===== src/rtl/chain_mon_pkg.sv =====
// Shared types, defaults and helper functions for the chain settle monitor.
package chain_mon_pkg;

  localparam int DEF_STAGES  = 5;
  localparam int DEF_W       = 3;
  localparam int DEF_SEED    = 1;
  localparam int DEF_TIMEOUT = 15;

  localparam int         CNT_W   = 8;
  localparam logic [7:0] CNT_MAX = 8'hFF;

  typedef enum logic [1:0] {
    IDLE    = 2'd0,
    WATCH   = 2'd1,
    SETTLED = 2'd2,
    FAIL    = 2'd3
  } state_t;

  // Value tap i must hold once the chain has fully propagated; wraps mod 2^w.
  function automatic int expected_tap(input int seed, input int i, input int w);
    return (seed + i) % (1 << w);
  endfunction

  // Index of the lowest zero bit among the first n bits of vec (0 if none).
  function automatic int lowest_zero(input logic [31:0] vec, input int n);
    int idx;
    idx = 0;
    for (int k = n - 1; k >= 0; k--) begin
      if (!vec[k]) idx = k;
    end
    return idx;
  endfunction

endpackage


===== src/rtl/chain_tap_compare.sv =====
// Combinational comparison of each chain tap against its elaborated constant,
// plus the prefix-AND lock vector (tap i and every tap below it match).
module chain_tap_compare
  import chain_mon_pkg::*;
#(
  parameter int STAGES = DEF_STAGES,
  parameter int W      = DEF_W,
  parameter int SEED   = DEF_SEED
) (
  input  logic [STAGES*W-1:0] taps,
  output logic [STAGES-1:0]   match,
  output logic [STAGES-1:0]   lock
);

  for (genvar i = 0; i < STAGES; i++) begin : g_tap
    localparam logic [W-1:0] EXP = W'(expected_tap(SEED, i, W));
    assign match[i] = (taps[i*W +: W] == EXP);
  end

  // Running AND from tap 0 upward gives the lock prefix.
  always_comb begin
    logic run;
    run  = 1'b1;
    lock = '0;
    for (int i = 0; i < STAGES; i++) begin
      run     = run & match[i];
      lock[i] = run;
    end
  end

endmodule


===== src/rtl/chain_settle_monitor.sv =====
// Passive monitor: measures chain settle time after arm, flags out-of-order
// settling, then watches the settled chain for corruption.
module chain_settle_monitor
  import chain_mon_pkg::*;
#(
  parameter int STAGES  = DEF_STAGES,
  parameter int W       = DEF_W,
  parameter int SEED    = DEF_SEED,
  parameter int TIMEOUT = DEF_TIMEOUT,
  localparam int MS_W   = (STAGES > 1) ? $clog2(STAGES) : 1
) (
  input  logic                clk,
  input  logic                rst,
  input  logic                arm,
  input  logic [STAGES*W-1:0] taps,
  output logic                busy,
  output logic                settled,
  output logic                fail,
  output logic [CNT_W-1:0]    settle_cycles,
  output logic [MS_W-1:0]     mismatch_stage,
  output logic                order_viol
);

  logic [STAGES-1:0] match;
  logic [STAGES-1:0] lock;

  chain_tap_compare #(
    .STAGES (STAGES),
    .W      (W),
    .SEED   (SEED)
  ) u_cmp (
    .taps  (taps),
    .match (match),
    .lock  (lock)
  );

  state_t            state_q, state_d;
  logic [CNT_W-1:0]  cnt_q, cnt_d;
  logic [MS_W-1:0]   ms_q, ms_d;
  logic              ov_q, ov_d;

  logic [CNT_W-1:0]  cnt_inc;
  logic [MS_W-1:0]   first_bad;

  assign cnt_inc   = (cnt_q == CNT_MAX) ? cnt_q : cnt_q + 8'd1;
  assign first_bad = MS_W'(lowest_zero(32'(match), STAGES));

  // Next-state and field updates for the monitor FSM.
  always_comb begin
    // NOTE: every combinational output gets a default first so no latch is inferred.
    state_d = state_q;
    cnt_d   = cnt_q;
    ms_d    = ms_q;
    ov_d    = ov_q;
    case (state_q)
      IDLE: begin
        if (arm) begin
          state_d = WATCH;
          cnt_d   = '0;
          ms_d    = '0;
          ov_d    = 1'b0;
        end
      end
      WATCH: begin
        cnt_d = cnt_inc;
        if (|(match & ~lock)) ov_d = 1'b1;
        if (&match) begin
          state_d = SETTLED;
        end else if (cnt_inc >= 8'(TIMEOUT)) begin
          state_d = FAIL;
          ms_d    = first_bad;
        end
      end
      SETTLED: begin
        if (arm) begin
          state_d = WATCH;
          cnt_d   = '0;
          ms_d    = '0;
          ov_d    = 1'b0;
        end else if (!(&match)) begin
          state_d = FAIL;
          ms_d    = first_bad;
        end
      end
      FAIL: begin
        if (arm) begin
          state_d = WATCH;
          cnt_d   = '0;
          ms_d    = '0;
          ov_d    = 1'b0;
        end
      end
      default: state_d = IDLE;
    endcase
  end

  // State and field registers with synchronous reset taking priority.
  always_ff @(posedge clk) begin
    // NOTE: sequential state uses non-blocking assignments so all registers update together.
    if (rst) begin
      state_q <= IDLE;
      cnt_q   <= '0;
      ms_q    <= '0;
      ov_q    <= 1'b0;
    end else begin
      state_q <= state_d;
      cnt_q   <= cnt_d;
      ms_q    <= ms_d;
      ov_q    <= ov_d;
    end
  end

  // Status outputs decode directly from registered state; no input reaches them combinationally.
  assign busy           = (state_q == WATCH);
  assign settled        = (state_q == SETTLED);
  assign fail           = (state_q == FAIL);
  assign settle_cycles  = cnt_q;
  assign mismatch_stage = ms_q;
  assign order_viol     = ov_q;

endmodule


===== config.mk =====
export PLATFORM = ihp-sg13g2
export DESIGN_NAME = chain_settle_monitor
export DESIGN_NICKNAME = d
export VERILOG_FILES = /design/src/rtl/chain_mon_pkg.sv /design/src/rtl/chain_tap_compare.sv /design/src/rtl/chain_settle_monitor.sv
export SDC_FILE = /design/constraint.sdc
export NUM_CORES = 1
export LEC_CHECK = 0
export BUFFER_PORTS_ARGS = -buffer_cell sg13g2_buf_2
export CAP_MARGIN = 40
export CORE_MARGIN = 35
export CORE_UTILIZATION = 30
export CTS_CLUSTER_DIAMETER = 100
export DETAILED_ROUTE_END_ITERATION = 12
export PLACE_DENSITY = 0.58
export SLEW_MARGIN = 5
export SYNTH_ARGS = -nofsm -noshare
export SYNTH_HDL_FRONTEND = slang
export SYNTH_HIERARCHICAL = 1
export SYNTH_SLANG_ARGS = --single-unit

===== constraint.sdc =====
create_clock -name clk -period 1.65 [get_ports clk]
set_clock_uncertainty 0.2 [all_clocks]
set_input_delay 0.33 -clock clk [delete_from_list [all_inputs] [get_ports clk]]
set_output_delay 0.33 -clock clk [all_outputs]
set_load 0.02 [all_outputs]

* Word-level counts from Yosys, hierarchy flattened
Index checks and enable logic that the tools add are counted.
** Operators by class
- Reductions and logical operators :: 8
- Add/sub/neg operators :: 1
- Magnitude comparators :: 1
- Equality and inequality tests :: 16
- Bitwise operators :: 6
- Mux-type cells :: 23
** Operators with widths (count)
- $mux 3 :: 10
- $mux 8 :: 2
- $pmux 8 s2 :: 1
- $mux 2 :: 5
- $pmux 3 s3 :: 1
- $add 8x1->8 const B :: 1
- $eq 8x8->1 const B :: 1
- $ge 8x4->1 const B :: 1
- $ne 2x1->1 const B :: 4
- $eq 3x2->1 const B :: 2
- $eq 3x3->1 const B :: 2
- $pmux 2 s3 :: 1
- $and 5x5->5 :: 1
- $not 5->5 :: 1
- $reduce_and 5->1 :: 1
- $reduce_or 5->1 :: 1
- $and 1x1->1 :: 4
- $eq 2x2->1 const B :: 2
- $reduce_and 4->1 :: 1
- $eq 3x1->1 const B :: 1
- $ne 3x1->1 const B :: 1
- $ne 3x3->1 const B :: 1
- $reduce_and 3->1 :: 1
- $reduce_or 3->1 :: 1
- other kinds (7) :: 8
** Storage, ports and cells
- Logic and storage cells :: 59
- Input bits :: 18
- Output and inout bits :: 15
- Bits in registers :: 14

* Logic depth before layout (Yosys ltp)
- Depth in word-level cells :: 10
- Depth in mapped cells :: 7
- Gate-level depth less buffers :: 7

* Hierarchy
Netlist, hierarchy kept.
** By module, submodules not included
- chain_settle_monitor :: area an instance 1562.2 um^2, sequential area each 685.8 um^2, cells an instance 109, instances 1
- chain_tap_compare :: area an instance 159.7 um^2, sequential area each 0.0 um^2, cells an instance 18, instances 1

* Least setup slack after synthesis
Ideal clock, no wire load.
- Path kind :: input to register
- Start :: in taps[8]
- End :: reg ms_q[2], in the netlist mismatch_stage[2]
- Arrival :: 1.282 ns
- Cell stages on the path :: 6
- Path slack :: 0.046 ns
- Required time :: 1.328 ns
- Buffers on the path :: 0
- Library setup time :: 0.122 ns
- Path through :: nand3b_1 > inv_1 > and4_1 > nand2_1 > a221oi_1 > mux2_1
** Between the ends
- Cells in the longest elaborated chain, start to end :: 7
- Elaborated cells between the ends (all ways) :: 13
- Classes of those cells :: 3 x eq/ne; 8 x mux; 2 x reduce/logical
** Ends and longest elaborated chain
- from (decl) :: RTL line chain_settle_monitor.sv:15 : input logic [STAGES*W-1:0] taps,
- $eq 3x2->1 (*) :: RTL line chain_tap_compare.sv:17 : assign match[i] = (taps[i*W +: W] == EXP);
- via match[2] :: RTL line chain_settle_monitor.sv:24 : logic [STAGES-1:0] match;
- $mux 3 (3 in series) :: RTL line chain_mon_pkg.sv:29 : if (!vec[k]) idx = k;
- $mux 3, on equally long branches :: RTL line chain_settle_monitor.sv:69, chain_settle_monitor.sv:80
- $mux 3, on equally long branches :: RTL line chain_settle_monitor.sv:67, chain_settle_monitor.sv:75
- $pmux 3 s3 :: RTL line chain_settle_monitor.sv:55 : case (state_q)
- to (signal assigned) :: RTL line chain_settle_monitor.sv:108 : ms_q <= ms_d;
- to (decl) :: RTL line chain_settle_monitor.sv:39 : logic [MS_W-1:0] ms_q, ms_d;
The timed path passes the listed nets; every way through them passes the cells marked *. The select of a mux whose other input is x is not followed.
A chain may end at the register's enable or synchronous reset.

* Final worst setup path
- Start :: in taps[1]
- End :: reg ms_q[0], in the netlist mismatch_stage[0]
** Between the ends
- Cells in the longest elaborated chain, start to end :: 5
- Elaborated cells between the ends (all ways) :: 11
- Classes of those cells :: 3 x eq/ne; 6 x mux; 2 x reduce/logical
** Ends and longest elaborated chain
- $eq 3x1->1 (*) :: RTL line chain_tap_compare.sv:17
- via lock[0] :: RTL line chain_settle_monitor.sv:25 : logic [STAGES-1:0] lock;
- $mux 3 :: RTL line chain_mon_pkg.sv:29
- $mux 3, on equally long branches :: RTL line chain_settle_monitor.sv:69, chain_settle_monitor.sv:80
- $mux 3, on equally long branches :: RTL line chain_settle_monitor.sv:67, chain_settle_monitor.sv:75
- $pmux 3 s3 :: RTL line chain_settle_monitor.sv:55
Marked as above.

==> results.rst <==
.. list-table::
   :header-rows: 1

   * - Metric
     - Value
   * - Peak ir drop on the vdd network
     - approximately 0.0017 V
   * - Commonest cells in the netlist
     - sg13g2_a21oi_1 (15), sg13g2_o21ai_1 (15), sg13g2_dfrbpq_1 (14), sg13g2_inv_1 (14), sg13g2_nand2_1 (11)
   * - Area of the placeable core
     - about 5400 µm²
   * - Global placement routability congestion
     - about 0.54
   * - Endpoint kind of the worst setup timing path
     - flop
   * - 1st-iter DRT viols
     - 33
   * - Area share of the largest cell type after synthesis
     - between 30% and 40%
   * - Vias/cell
     - around 5.4
   * - Max Transition Viols Final
     - 0
   * - Status
     - completed
   * - TritonCTS clock tree
     - done
   * - Metal2 demand-to-capacity share in global routing
     - approximately 6%
   * - Port Buffer Count
     - 32
   * - Metal3 Usage GRT
     - around 4.2%
   * - Antenna Diode Count
     - 0
   * - Summed area of non-filler cells in the final layout
     - between 2000 and 2500 µm²
   * - Slew Limit Headroom
     - about nine tenths
   * - Number of remaining DRC errors
     - 0
   * - Pins over their fanout limit
     - 0
   * - Number of antenna violations at the first check in global routing
     - 0
   * - Maximum clock frequency
     - about 670 MHz
   * - Die width
     - 146 µm
   * - Clock sink total
     - 14
   * - Metal4 track demand over resource in global routing
     - 0%
   * - Placement Rows
     - 19
   * - Share of cells above drive strength 1
     - a little over a fifth
   * - Number of nets in the finished design
     - between 200 and 250
   * - Startpoint types
     - primary input
   * - Pre-antenna DRT Iters
     - 4
   * - Vias after detailed routing
     - a little under 1,000
   * - Clock input transition at the sequential cells of the worst setup and hold paths
     - roughly 0.050 ns
   * - Cell area after synthesis
     - 1720 µm²
   * - Setup TNS after final layout
     - 0 ns
   * - Hold-fix buffer count after cts
     - 0
   * - Average detailed-routed wire length per instance
     - between 20 and 25 µm
   * - Path category of the worst min-delay check
     - reg -> reg
   * - Tightest Pin Transition
     - approximately 0.30 ns
   * - Distinct cell type count after synthesis
     - 22
   * - Warnings, synthesis
     - 4
   * - Synthesized area divided by synthesized cell count
     - between 10 and 15 µm²
   * - Commonest register cell after synthesis
     - sg13g2_dfrbpq_1
   * - Power per standard cell area
     - 305 nW/µm²
   * - Max Cap Viol
     - 0
   * - Final Hold Fails
     - 0
   * - Unrepaired setup endpoints after global routing
     - false
   * - Number of synthesized register bits
     - 14
   * - Vias in the first global route
     - 1,001
   * - GR Overflow Total
     - 0
   * - Routed wire length
     - approximately 4.0 mm
   * - N_taps
     - 0
   * - Arrival time reported for the critical path endpoint
     - roughly 1.4 ns
   * - Maximum fanout encountered on the critical timing path
     - 4
   * - Leakage power figure
     - slightly above 200 nW
   * - Clock root cell
     - sg13g2_buf_4
   * - Final number of setup-violating endpoints
     - 0
   * - Tmin final
     - roughly 1.5 ns
   * - Number of buffers created by CTS
     - 3
   * - Ranking of synthesized cells by area
     - sg13g2_dfrbpq_1 (40%), sg13g2_a21oi_1 (7.9%), sg13g2_o21ai_1 (7.9%)
   * - Max H-tree Level
     - 1
   * - Most Used Layer, Global Route
     - Metal2
   * - Kind of critical path
     - in -> reg
   * - Syn-to-layout area delta
     - 27.8%
   * - Effective utilization at floorplan
     - between 30% and 40%
   * - Cell taking the most area after synthesis
     - sg13g2_dfrbpq_1
   * - Number of buffers on the longest clock path
     - 2
   * - Worst Path Required
     - ~1.5 ns
   * - Height of the die
     - around 150 µm
   * - First-pass GRT wire length
     - approximately 6 mm
   * - Mapped Cells
     - about 130
   * - Pin count of the biggest net entering global routing
     - 9
   * - Top-level port count
     - 33
   * - Period utilization
     - ~90%
   * - Die Area
     - 21,200 µm²
   * - Sequential cell area fraction in the yosys report
     - between 30% and 40%
   * - Resized cells post-CTS
     - 0
   * - Antenna Nets Post-Route
     - 0
   * - Cell Area, Placed
     - 2160 µm²
   * - Final HPWL from detailed placement
     - about 3.5 mm
   * - Clock latency of the later-clocked register in the worst-skew pair
     - around 0.18 ns
   * - Post CTS Setup Buffer Count
     - 0
   * - Overall routing resource usage
     - about 2.5%
[stage by stage]
| step | total power [mW] | hold WS, ns | utilization (%) | std cells | setup WS, ns |
|---|---|---|---|---|---|
| 2_1_floorplan | 0.513 | 0.0974 | - | 140 | 0.0461 |
| 3_3_place_gp | 0.543 | 0.0914 | 39.9 | 179 | 0.00441 |
| 3_5_place_dp | 0.545 | 0.0953 | 39.9 | 179 | -0.0227 |
| 4_1_cts | 0.676 | 0.110 | 40.7 | 182 | 0.164 |
| 5_1_grt | 0.694 | 0.127 | 40.7 | 182 | 0.0754 |
| 6_report | 0.670 | 0.107 | 40.7 | 182 | 0.159 |
[per-layer routing]
layer / wire length (µm) / vias up
Metal1: - / 546
Metal3: 1870 / 6
Metal5: 0 / -
Metal4: 17 / 0
Metal2: 2150 / 427
[worst paths after layout]
check | start | end | slack (ns) | depth (start not counted)
min | order_viol$_SDFFE_PP0P_ | order_viol$_SDFFE_PP0P_ | 0.11 | 2
max reg2reg | settle_cycles[1]$_SDFFE_PP0P_ | settle_cycles[3]$_SDFFE_PP0P_ | 0.25 | 4
max | taps[1] | mismatch_stage[0]$_SDFFE_PP0P_ | 0.16 | 7
min reg2reg | order_viol$_SDFFE_PP0P_ | order_viol$_SDFFE_PP0P_ | 0.11 | 2
[worst max-delay path: stages]
cell,delay (ns)
sg13g2_buf_2,0.06
sg13g2_nor2_2,0.06
sg13g2_and2_1,0.12
sg13g2_and4_1,0.19
sg13g2_nand2_1,0.08
sg13g2_a221oi_1,0.28
sg13g2_mux2_1,0.22
[logic make-up (layout without fill, tap and decap cells)]
| group | Yosys count | in the layout | share of synthesized area, % |
|---|---|---|---|
| AND/OR/NAND/NOR | 59 | 59 | 32.6 |
| other | 1 | 14 | 0.421 |
| buffers and inverters | 17 | 59 | 5.69 |
| multiplexers | 3 | 3 | 3.16 |
| AO/OA/AOI/OAI | 33 | 33 | 18.3 |
| flip-flops | 14 | 14 | 39.8 |
[registers in the layout, indices dropped and copies added (netlist names)]
register	cells
state_q	2
settle_cycles	8
mismatch_stage	3
order_viol	1
[cells in the final DEF (no fill, tap or decap)]
master           synthesis  final
sg13g2_a21oi_1          15     15
sg13g2_a221oi_1          3      3
sg13g2_and2_1            7      7
sg13g2_and4_1            2      2
sg13g2_buf_1             3     10
sg13g2_buf_2             0     32
sg13g2_buf_4             0      3
sg13g2_dfrbpq_1         14     14
sg13g2_inv_1            14     14
sg13g2_mux2_1            3      3
sg13g2_nand2_1          11     11
sg13g2_nand2b_1          6      6
sg13g2_nand2b_2          1      1
sg13g2_nand3_1           4      4
sg13g2_nand3b_1          1      1
sg13g2_nand4_1           2      2
sg13g2_nor2_1            9      9
sg13g2_nor2_2            2      2
sg13g2_nor2b_1           5      5
sg13g2_nor3_1            2      2
sg13g2_nor4_1            5      5
sg13g2_nor4_2            2      2
sg13g2_o21ai_1          15     15
sg13g2_tiehi             1     14
[cell type report]
cell class                      instances  area [µm²]
Fill cell                             360        3210
Multi-Input combinational cell         95         931
Sequential cell                        14         686
Timing Repair Buffer                   42         363
Tie cell                               14         102
Inverter                               14        76.2
Clock buffer                            3        43.5
[report_power, final]
part	total [mW]	internal, mW	switching [mW]
Sequential	0.468	0.464	0.00417
Combinational	0.0700	0.0294	0.0406
Clock	0.132	0.0670	0.0648
Total	0.670	0.561	0.110
(Power assumes the default switching activity.)
